===== src/rtl/add_slice_sequencer_if.sv =====
// Handshake and operand/result bundle for the slice-serial adder.
// The master side requests adds; the slave side is the sequencer.
interface add_slice_sequencer_if #(
   parameter int NSLICE = 4
);
   localparam int W = 3 * NSLICE;

   logic         start;
   logic [W-1:0] a;
   logic [W-1:0] b;
   logic         c_in;
   logic         ready;
   logic         busy;
   logic         done;
   logic [W-1:0] sum;
   logic         c_out;

   modport master (output start, a, b, c_in,
                   input  ready, busy, done, sum, c_out);
   modport slave  (input  start, a, b, c_in,
                   output ready, busy, done, sum, c_out);
endinterface


===== src/rtl/add_slice_sequencer.sv =====
// Wide unsigned add built from one 3-bit adder slice reused once per clock,
// LSB slice first, with the carry chained through a register.
module add_slice_sequencer #(
   parameter int NSLICE = 4
) (
   input  logic                clk,
   input  logic                rst,
   add_slice_sequencer_if.slave bus
);
   localparam int W  = 3 * NSLICE;
   localparam int CW = $clog2(NSLICE) + 1;

   typedef enum logic [1:0] {IDLE, RUN, DONE} state_e;

   state_e         state_q, state_d;
   logic [CW-1:0]  cnt_q, cnt_d;
   logic           carry_q, carry_d;
   logic [W-1:0]   a_q, a_d, b_q, b_d, sum_q, sum_d;
   logic           cout_q, cout_d;
   logic [2:0]     sl_a, sl_b;
   logic [3:0]     sl_res;
   logic           last_slice;

   // The shared slice: operand bits selected by the counter.
   always_comb begin
      sl_a = '0;
      sl_b = '0;
      for (int k = 0; k < NSLICE; k++) begin
         if (cnt_q == CW'(k)) begin
            sl_a = a_q[3*k +: 3];
            sl_b = b_q[3*k +: 3];
         end
      end
      sl_res     = {1'b0, sl_a} + {1'b0, sl_b} + {3'b000, carry_q};
      last_slice = (cnt_q == CW'(NSLICE - 1));
   end

   always_comb begin
      state_d = state_q;
      cnt_d   = cnt_q;
      carry_d = carry_q;
      a_d     = a_q;
      b_d     = b_q;
      sum_d   = sum_q;
      cout_d  = cout_q;
      case (state_q)
         IDLE: begin
            if (bus.start) begin
               a_d     = bus.a;
               b_d     = bus.b;
               carry_d = bus.c_in;
               cnt_d   = '0;
               sum_d   = '0;
               state_d = RUN;
            end
         end
         RUN: begin
            for (int k = 0; k < NSLICE; k++) begin
               if (cnt_q == CW'(k)) sum_d[3*k +: 3] = sl_res[2:0];
            end
            carry_d = sl_res[3];
            if (last_slice) begin
               cout_d  = sl_res[3];
               state_d = DONE;
            end else begin
               cnt_d = cnt_q + CW'(1);
            end
         end
         DONE:    state_d = IDLE;
         default: state_d = IDLE;
      endcase
   end

   always_ff @(posedge clk or posedge rst) begin
      if (rst) begin
         state_q <= IDLE;
         cnt_q   <= '0;
         carry_q <= 1'b0;
         a_q     <= '0;
         b_q     <= '0;
         sum_q   <= '0;
         cout_q  <= 1'b0;
      end else begin
         state_q <= state_d;
         cnt_q   <= cnt_d;
         carry_q <= carry_d;
         a_q     <= a_d;
         b_q     <= b_d;
         sum_q   <= sum_d;
         cout_q  <= cout_d;
      end
   end

   assign bus.ready = (state_q == IDLE);
   assign bus.busy  = (state_q == RUN);
   assign bus.done  = (state_q == DONE);
   assign bus.sum   = sum_q;
   assign bus.c_out = cout_q;
endmodule


===== src/flat_wrapper.sv =====
// flat-port wrapper written by rule: the top's interface ports become plain ports
module add_slice_sequencer_flat 
#(
   parameter int NSLICE = 4
)
  (clk, rst, bus_start, bus_a, bus_b, bus_c_in, bus_ready, bus_busy, bus_done, bus_sum, bus_c_out);
  add_slice_sequencer_if #(.NSLICE(NSLICE)) bus_i ();
  input  logic clk;
  input  logic rst;
  input wire logic [$bits(bus_i.start)-1:0] bus_start;
  input wire logic [$bits(bus_i.a)-1:0] bus_a;
  input wire logic [$bits(bus_i.b)-1:0] bus_b;
  input wire logic [$bits(bus_i.c_in)-1:0] bus_c_in;
  output wire logic [$bits(bus_i.ready)-1:0] bus_ready;
  output wire logic [$bits(bus_i.busy)-1:0] bus_busy;
  output wire logic [$bits(bus_i.done)-1:0] bus_done;
  output wire logic [$bits(bus_i.sum)-1:0] bus_sum;
  output wire logic [$bits(bus_i.c_out)-1:0] bus_c_out;
  assign bus_i.start = bus_start;
  assign bus_i.a = bus_a;
  assign bus_i.b = bus_b;
  assign bus_i.c_in = bus_c_in;
  assign bus_ready = bus_i.ready;
  assign bus_busy = bus_i.busy;
  assign bus_done = bus_i.done;
  assign bus_sum = bus_i.sum;
  assign bus_c_out = bus_i.c_out;
  add_slice_sequencer #(.NSLICE(NSLICE)) u_core (.clk(clk), .rst(rst), .bus(bus_i));
endmodule

===== config.mk =====
export PLATFORM = ihp-sg13g2
export DESIGN_NAME = add_slice_sequencer_flat
export DESIGN_NICKNAME = d
export VERILOG_FILES = /design/src/rtl/add_slice_sequencer_if.sv /design/src/rtl/add_slice_sequencer.sv /design/src/flat_wrapper.sv
export SDC_FILE = /design/constraint.sdc
export NUM_CORES = 1
export LEC_CHECK = 0
export BUFFER_PORTS_ARGS = -buffer_cell sg13g2_buf_2
export CORE_UTILIZATION = 30
export CTS_CLUSTER_SIZE = 4
export DETAILED_ROUTE_END_ITERATION = 12
export GPL_ROUTABILITY_DRIVEN = 0
export GPL_TIMING_DRIVEN = 0
export HOLD_SLACK_MARGIN = 0.1
export PLACE_DENSITY = 0.52
export SLEW_MARGIN = 20
export SYNTH_ARGS = -nofsm -noshare
export SYNTH_HDL_FRONTEND = slang
export SYNTH_SLANG_ARGS = --single-unit

===== constraint.sdc =====
create_clock -name clk -period 1.7 [get_ports clk]
set_clock_uncertainty 0.2 [all_clocks]
set_input_delay 0.34 -clock clk [delete_from_list [all_inputs] [get_ports clk]]
set_output_delay 0.34 -clock clk [all_outputs]
set_load 0.01 [all_outputs]

==> results of run 1 <==
-- placed cells by master, fill, tap and decap left out, types with 11 or more instances in the layout --
cell / instances
buf_2: 50
dfrbpq_1: 42
mux2_1: 38
dlygate4sd3_1: 26
nand2_1: 17
buf_1: 17
inv_1: 14
nor2_1: 14
nand2b_1: 11
buf_4: 11
-- logic make-up (layout without fill, tap and decap cells) --
| logic type | after synthesis | count (layout) | synth area share [%] |
|---|---|---|---|
| AND/OR/NAND/NOR | 77 | 77 | 17.73 |
| AO/OA/AOI/OAI | 26 | 26 | 6.492 |
| buffers and inverters | 17 | 121 | 4.023 |
| multiplexers | 40 | 40 | 18.66 |
| XOR/XNOR | 5 | 5 | 1.768 |
| flip-flops | 43 | 43 | 51.33 |
-- layout make-up --
| type | instances | area, sq um |
|---|---|---|
| Buffer | 8 | 117.9 |
| Sequential cell | 43 | 2108 |
| Fill cell | 825 | 7956 |
| Inverter | 9 | 48.99 |
| Clock inverter | 5 | 27.22 |
| Multi-Input combinational cell | 148 | 1833 |
| Timing Repair Buffer | 90 | 1005 |
| Clock buffer | 9 | 130.6 |
-- final timing paths --
| path | slack, ns | cells past startpoint | to |
|---|---|---|---|
| setup / recovery | 0.13 | 9 | u_core.bus.sum[11] |
| min in group asynchronous | 0.25 | 3 | u_core.bus.sum[9] |
| hold / removal | 0.1 | 2 | u_core.bus.sum[1] |
| max in group asynchronous | 0.47 | 5 | u_core.bus.sum[6] |
| hold reg to reg | 0.1 | 2 | u_core.bus.sum[1] |
| setup reg to reg | 0.13 | 9 | u_core.bus.sum[11] |
-- metal layers --
layer   track usage [%]  vias up  share of wire (%)
Metal4                0        2                1.7
Metal2            10.84      828                 48
Metal3            8.873       15                 50
Metal5                0        -               0.31
Metal1                -      978                  -
-- flip-flops by register name, indices dropped and copies added, names as in the netlist --
register / cells
u_core.a_q: 12
u_core.b_q: 12
u_core.bus.sum: 12
u_core.cnt_q: 3
u_core.state_q: 2
u_core.bus.c_out: 1
u_core.carry_q: 1
-- report_power, final --
group	internal (mW)	total, mW	switching, mW
Clock	0.204	0.441	0.237
Sequential	2.01	2.18	0.170
Combinational	1.17	2.23	1.06
Total	3.39	4.85	1.46
-- worst min-delay path, stage by stage (launching register included) --
cell and delay, ns:
dfrbpq_1 0.19, nand2_1 0.04, o21ai_1 0.04
-- timing repair --
| action | CTS | global route |
|---|---|---|
| setup endpoints to repair | 28 | 27 |
| hold buffers | 25 | 1 |
| setup buffers | 5 | 2 |
| resized for setup | 4 | 7 |
| hold endpoints to repair | 25 | 1 |
| pin swaps | 5 | 5 |
==> impl_metrics.py, run 1 <==
metrics = {
    "setup_path": {
        "crit_family": "simple AND/OR/NAND/NOR gates",
        "worst_setup_path_start_kind": "flop",
        "worstReg2RegStart": "u_core.cnt_q[0]",
        "slowest_stage": "dfrbpq_1",
        "path_buf_inv": 3,
        "crit_fanout": 8,
        "end_kind": "flop",
        "cp.arrival_ns": 1.47,
        "critical_path_class": "flop to flop",
        "critPathMaxStageDelay_ns": 0.20,
        "critical_path_required_ns": 1.60,
        "crit_chain": "buf_8, buf_2, buf_2, nor2b_1, and4_1, or4_1, nor2_1, a22oi_1, nand4_1",
        "cp-startpoint": "u_core.cnt_q[0]",
        "crit_top_cell": "buf_2",
    },
    "power": {
        "p_leak_nw": 530.5,
        "power.density_nw_per_um2": 920.7,
        "max-vdd-ir-drop_v": 0.01981,
        "total_power_mw": 4.853,
    },
    "floorplanning": {
        "io_pins": 44,
        "rows": 30,
        "dieWidth_microns": 152.0,
        "taps": 0,
        "core_region_area_sq_um": 13230,
        "start_util_pct": 31.03,
        "die_area_sq_um": 23090,
        "die_y_microns": 152.0,
    },
    "clock_network": {
        "htree_levels": 3,
        "clock_sinks": 43,
        "clock_latency_ns": 0.23,
        "cts_root_buf": "buf_4",
        "cts_tree": "done",
        "cts_buffers": 9,
        "cts_buffer_depth": 2,
        "clk_transition_reported_paths_ns": 0.05,
    },
    "timing": {
        "hold_slack_ns": 0.09884,
        "setup_viol": 0,
        "drv_slew": 0,
        "worst_slew_pin_slew_ns": 0.2378,
        "slew_headroom_pct": 90.52,
        "max_clock_freq_mhz": 638.7,
        "hold_viol": 0,
        "fin_crit_ns": 1.566,
        "min_period_over_period_pct": 92.10,
        "rsz0062_at_grt": "false",
        "setup_ws_ns": 0.1343,
        "tns_ns": 0,
        "drv_fanout": 0,
    },
    "synthesis": {
        "yosys-top-cells-area": "dfrbpq_1, mux2_1, nand2_1, nor2_1, nand2b_1",
        "synthCells": 208,
        "syn_area_sq_um": 4104,
        "ys_seq_elements": 43,
        "synth_ff_type": "dfrbpq_1",
        "synth_top_area_share_pct": 51.33,
        "ys_seq_area_share_pct": 51.33,
        "yosysTopAreaCell": "dfrbpq_1",
        "avgSynthCellArea_sq_um": 19.73,
        "synthTopCellsByCount": "dfrbpq_1, mux2_1, nand2_1, nor2_1, nand2b_1",
        "yosysUniqueCellTypes": 31,
        "syn_nets": 236,
        "yosysWarningCount": 1,
        "synth_most_common_cell": "dfrbpq_1",
    },
    "global_routing": {
        "grt_max_degree": 9,
        "antenna_found_initial": 0,
        "grt_pass1_vias": 1951,
        "grt_pass1_wl_mm": 12.52,
        "grt_overflow_total": 0,
        "grt_usage_pct": 4.881,
    },
    "routing": {
        "wl_mm": 8.118,
        "drcViolationCount": 0,
        "drt_iter0_markers": 79,
        "avgViaCountPerCell": 5.843,
        "dr.pass1.iters": 4,
        "route.metal4.wl_microns": 135,
        "vias": 1823,
        "drtAntennaViolNets": 0,
        "wl_per_cell_microns": 26.02,
        "wl_metal3_mm": 4.055,
        "wl_metal2_mm": 3.901,
    },
    "finish": {
        "area_delta_synth_final_pct": 28.43,
        "fin_cells": 312,
        "final_core_util_pct": 39.85,
        "layout-drive-gt1-share_pct": 22.12,
        "finalNetCount": 337,
        "design_area_sq_um": 5271,
        "num_antenna_cells": 0,
    },
    "placement": {
        "port_buffers": 43,
        "dpl_worst_slack_ns": -0.3036,
        "place_inst": 265,
        "placedInstanceArea_sq_um": 4596,
        "dp_hpwl_mm": 6.126,
    },
    "hold_path": {
        "hp-class": "flop to flop",
        "min_from": "u_core.bus.sum[1]",
    },
    "run_status": {
        "status": "finished clean",
    },
    "job": {
        "drv_cap": 0,
    },
}
No activity file was read; power rests on OpenSTA's default activity.
==> run 2: changes to the inputs <==
==> constraint.sdc (replaced) <==
create_clock -name clk -period 1.7 [get_ports clk]
set_clock_uncertainty 0.2 [all_clocks]
set_input_delay 0.255 -clock clk [delete_from_list [all_inputs] [get_ports clk]]
set_output_delay 0.255 -clock clk [all_outputs]
set_load 0.01 [all_outputs]
==> impl_metrics.py, run 2 (synthesized netlist as in run 1, its figures left out) <==
metrics = {
    "timing": {
        "slew_headroom_pct": 90.42,
        "drv_slew": 0,
        "hold_viol": 0,
        "min_period_over_period_pct": 92.88,
        "fin_crit_ns": 1.579,
        "setup_viol": 0,
        "setup_ws_ns": 0.1210,
        "max_clock_freq_mhz": 633.3,
        "worst_slew_pin_slew_ns": 0.2403,
        "rsz0062_at_grt": "false",
        "drv_fanout": 0,
        "hold_slack_ns": 0.1036,
    },
    "clock_network": {
        "clk_transition_reported_paths_ns": 0.05,
        "cts_buffer_depth": 2,
        "htree_levels": 3,
        "cts_buffers": 9,
        "clock_latency_ns": 0.23,
        "cts_tree": "done",
        "clock_sinks": 43,
        "cts_root_buf": "buf_4",
    },
    "finish": {
        "final_common_cell": "buf_2",
        "num_antenna_cells": 0,
        "area_delta_synth_final_pct": 28.43,
        "n_fill_cell": 827,
        "layout_common_cells": "buf_2, dfrbpq_1, mux2_1, dlygate4sd3_1",
        "layout-drive-gt1-share_pct": 22.12,
        "finalNetCount": 337,
    },
    "placement": {
        "port_buffers": 43,
        "dp_hpwl_mm": 6.126,
        "dpl_worst_slack_ns": -0.2355,
    },
    "global_routing": {
        "grt_pass1_vias": 1959,
        "antenna_found_initial": 0,
        "grt_pass1_wl_mm": 12.56,
        "grt_overflow_total": 0,
        "grt_max_degree": 9,
        "grt_usage_pct": 4.894,
    },
    "setup_path": {
        "r2r-end": "u_core.bus.sum[11]",
        "slowest_stage": "dfrbpq_1",
        "crit_fanout": 8,
        "r2r_setup_slack_ns": 0.12,
        "critical_path_class": "flop to flop",
        "critical_path_required_ns": 1.60,
        "cp.arrival_ns": 1.48,
        "worstReg2RegStart": "u_core.cnt_q[0]",
        "critPathMaxStageDelay_ns": 0.20,
        "reg2reg_depth": 9,
        "end_kind": "flop",
        "worst_setup_path_start_kind": "flop",
        "crit_chain": "buf_8, buf_2, buf_2, nor2b_1, and4_1, or4_1, nor2_1, a22oi_1, nand4_1",
        "crit_top_cell": "buf_2",
    },
    "routing": {
        "wl_per_cell_microns": 26.01,
        "drt_iter0_markers": 82,
        "wl_metal3_mm": 4.066,
        "drtAntennaViolNets": 0,
        "wl_metal2_mm": 3.934,
        "vias": 1832,
        "avgViaCountPerCell": 5.872,
        "dr.pass1.iters": 4,
        "wl_mm": 8.115,
        "drcViolationCount": 0,
        "route.metal4.wl_microns": 89,
    },
    "floorplanning": {
        "dieWidth_microns": 152.0,
        "taps": 0,
        "die_area_sq_um": 23090,
        "die_y_microns": 152.0,
        "rows": 30,
        "start_util_pct": 31.03,
        "core_region_area_sq_um": 13230,
        "io_pins": 44,
    },
    "run_status": {
        "status": "finished clean",
    },
    "power": {
        "max-vdd-ir-drop_v": 0.01990,
        "power.density_nw_per_um2": 921.8,
        "p_leak_nw": 530.1,
    },
    "hold_path": {
        "min_to": "u_core.bus.sum[1]",
        "holdPathStages": 2,
        "min_from": "u_core.bus.sum[1]",
        "hp-class": "flop to flop",
    },
    "job": {
        "drv_cap": 0,
    },
}
==> run 2: area by class of cell <==
cell class	count	area (sq um)	area share, %
timing repair buffer	90	1005	19.07
clock buffer	9	130.6	2.478
multi-input combinational	148	1833	34.77
sequential	43	2108	40.00
buffer	8	117.9	2.238
clock inverter	5	27.22	0.5164
inverter	9	48.99	0.9294
==> run 2: worst max-delay path, delay by kind of cell (launching register included) <==
family,cells,cell delay (ns)
flip-flops,1,0.20
AND/OR/NAND/NOR,5,0.67
AO/OA/AOI/OAI,1,0.08
buffers and inverters,3,0.30
==> run 2: how the worst max path moves through the flow <==
stage	start	end	slack [ns]	cells past startpoint
after floorplan	u_core.cnt_q[1]	u_core.bus.sum[10]	0.27	7
after global placement	rst	u_core.b_q[2]	-0.12	2
after detailed placement	u_core.cnt_q[1]	u_core.bus.sum[1]	-0.24	8
after CTS	u_core.cnt_q[1]	u_core.bus.sum[4]	0.02	9
after global routing	u_core.cnt_q[0]	u_core.bus.sum[11]	0.006	9
final	u_core.cnt_q[0]	u_core.bus.sum[11]	0.12	9
==> run 2: stage by stage <==
step	power (mW)	setup TNS, ns	instances	cell area (sq um)	utilization, %
detailed placement	4.255	-4.355	265	4596	34.75
floorplan	3.706	0	208	4104	-
global placement	4.220	-4.393	251	4494	33.98
CTS	4.842	0	310	5225	39.51
finish	4.858	0	312	5271	39.85
global route	5.203	0	312	5271	39.85
==> run 2: where the power goes <==
group          switching, mW  total [mW]  internal [mW]
clock                  0.238       0.442          0.204
combinational           1.06        2.24           1.17
sequential             0.171        2.18           2.01
==> run 2: per-layer routing <==
metal   vias up  GRT usage, %  share of wire, %
Metal2      841         10.88                48
Metal1      977             -                 -
Metal3       12         8.888                50
Metal4        2             0               1.1
Metal5        -             0              0.31
==> run 2: repair_timing <==
item / CTS / global route
pin swaps: 5 / 5
hold endpoints to repair: 26 / 0
setup buffers: 5 / 2
resized for setup: 4 / 7
hold buffers: 26 / 0
endpoints found under the setup margin: 28 / 27
cloned: 0 / 0
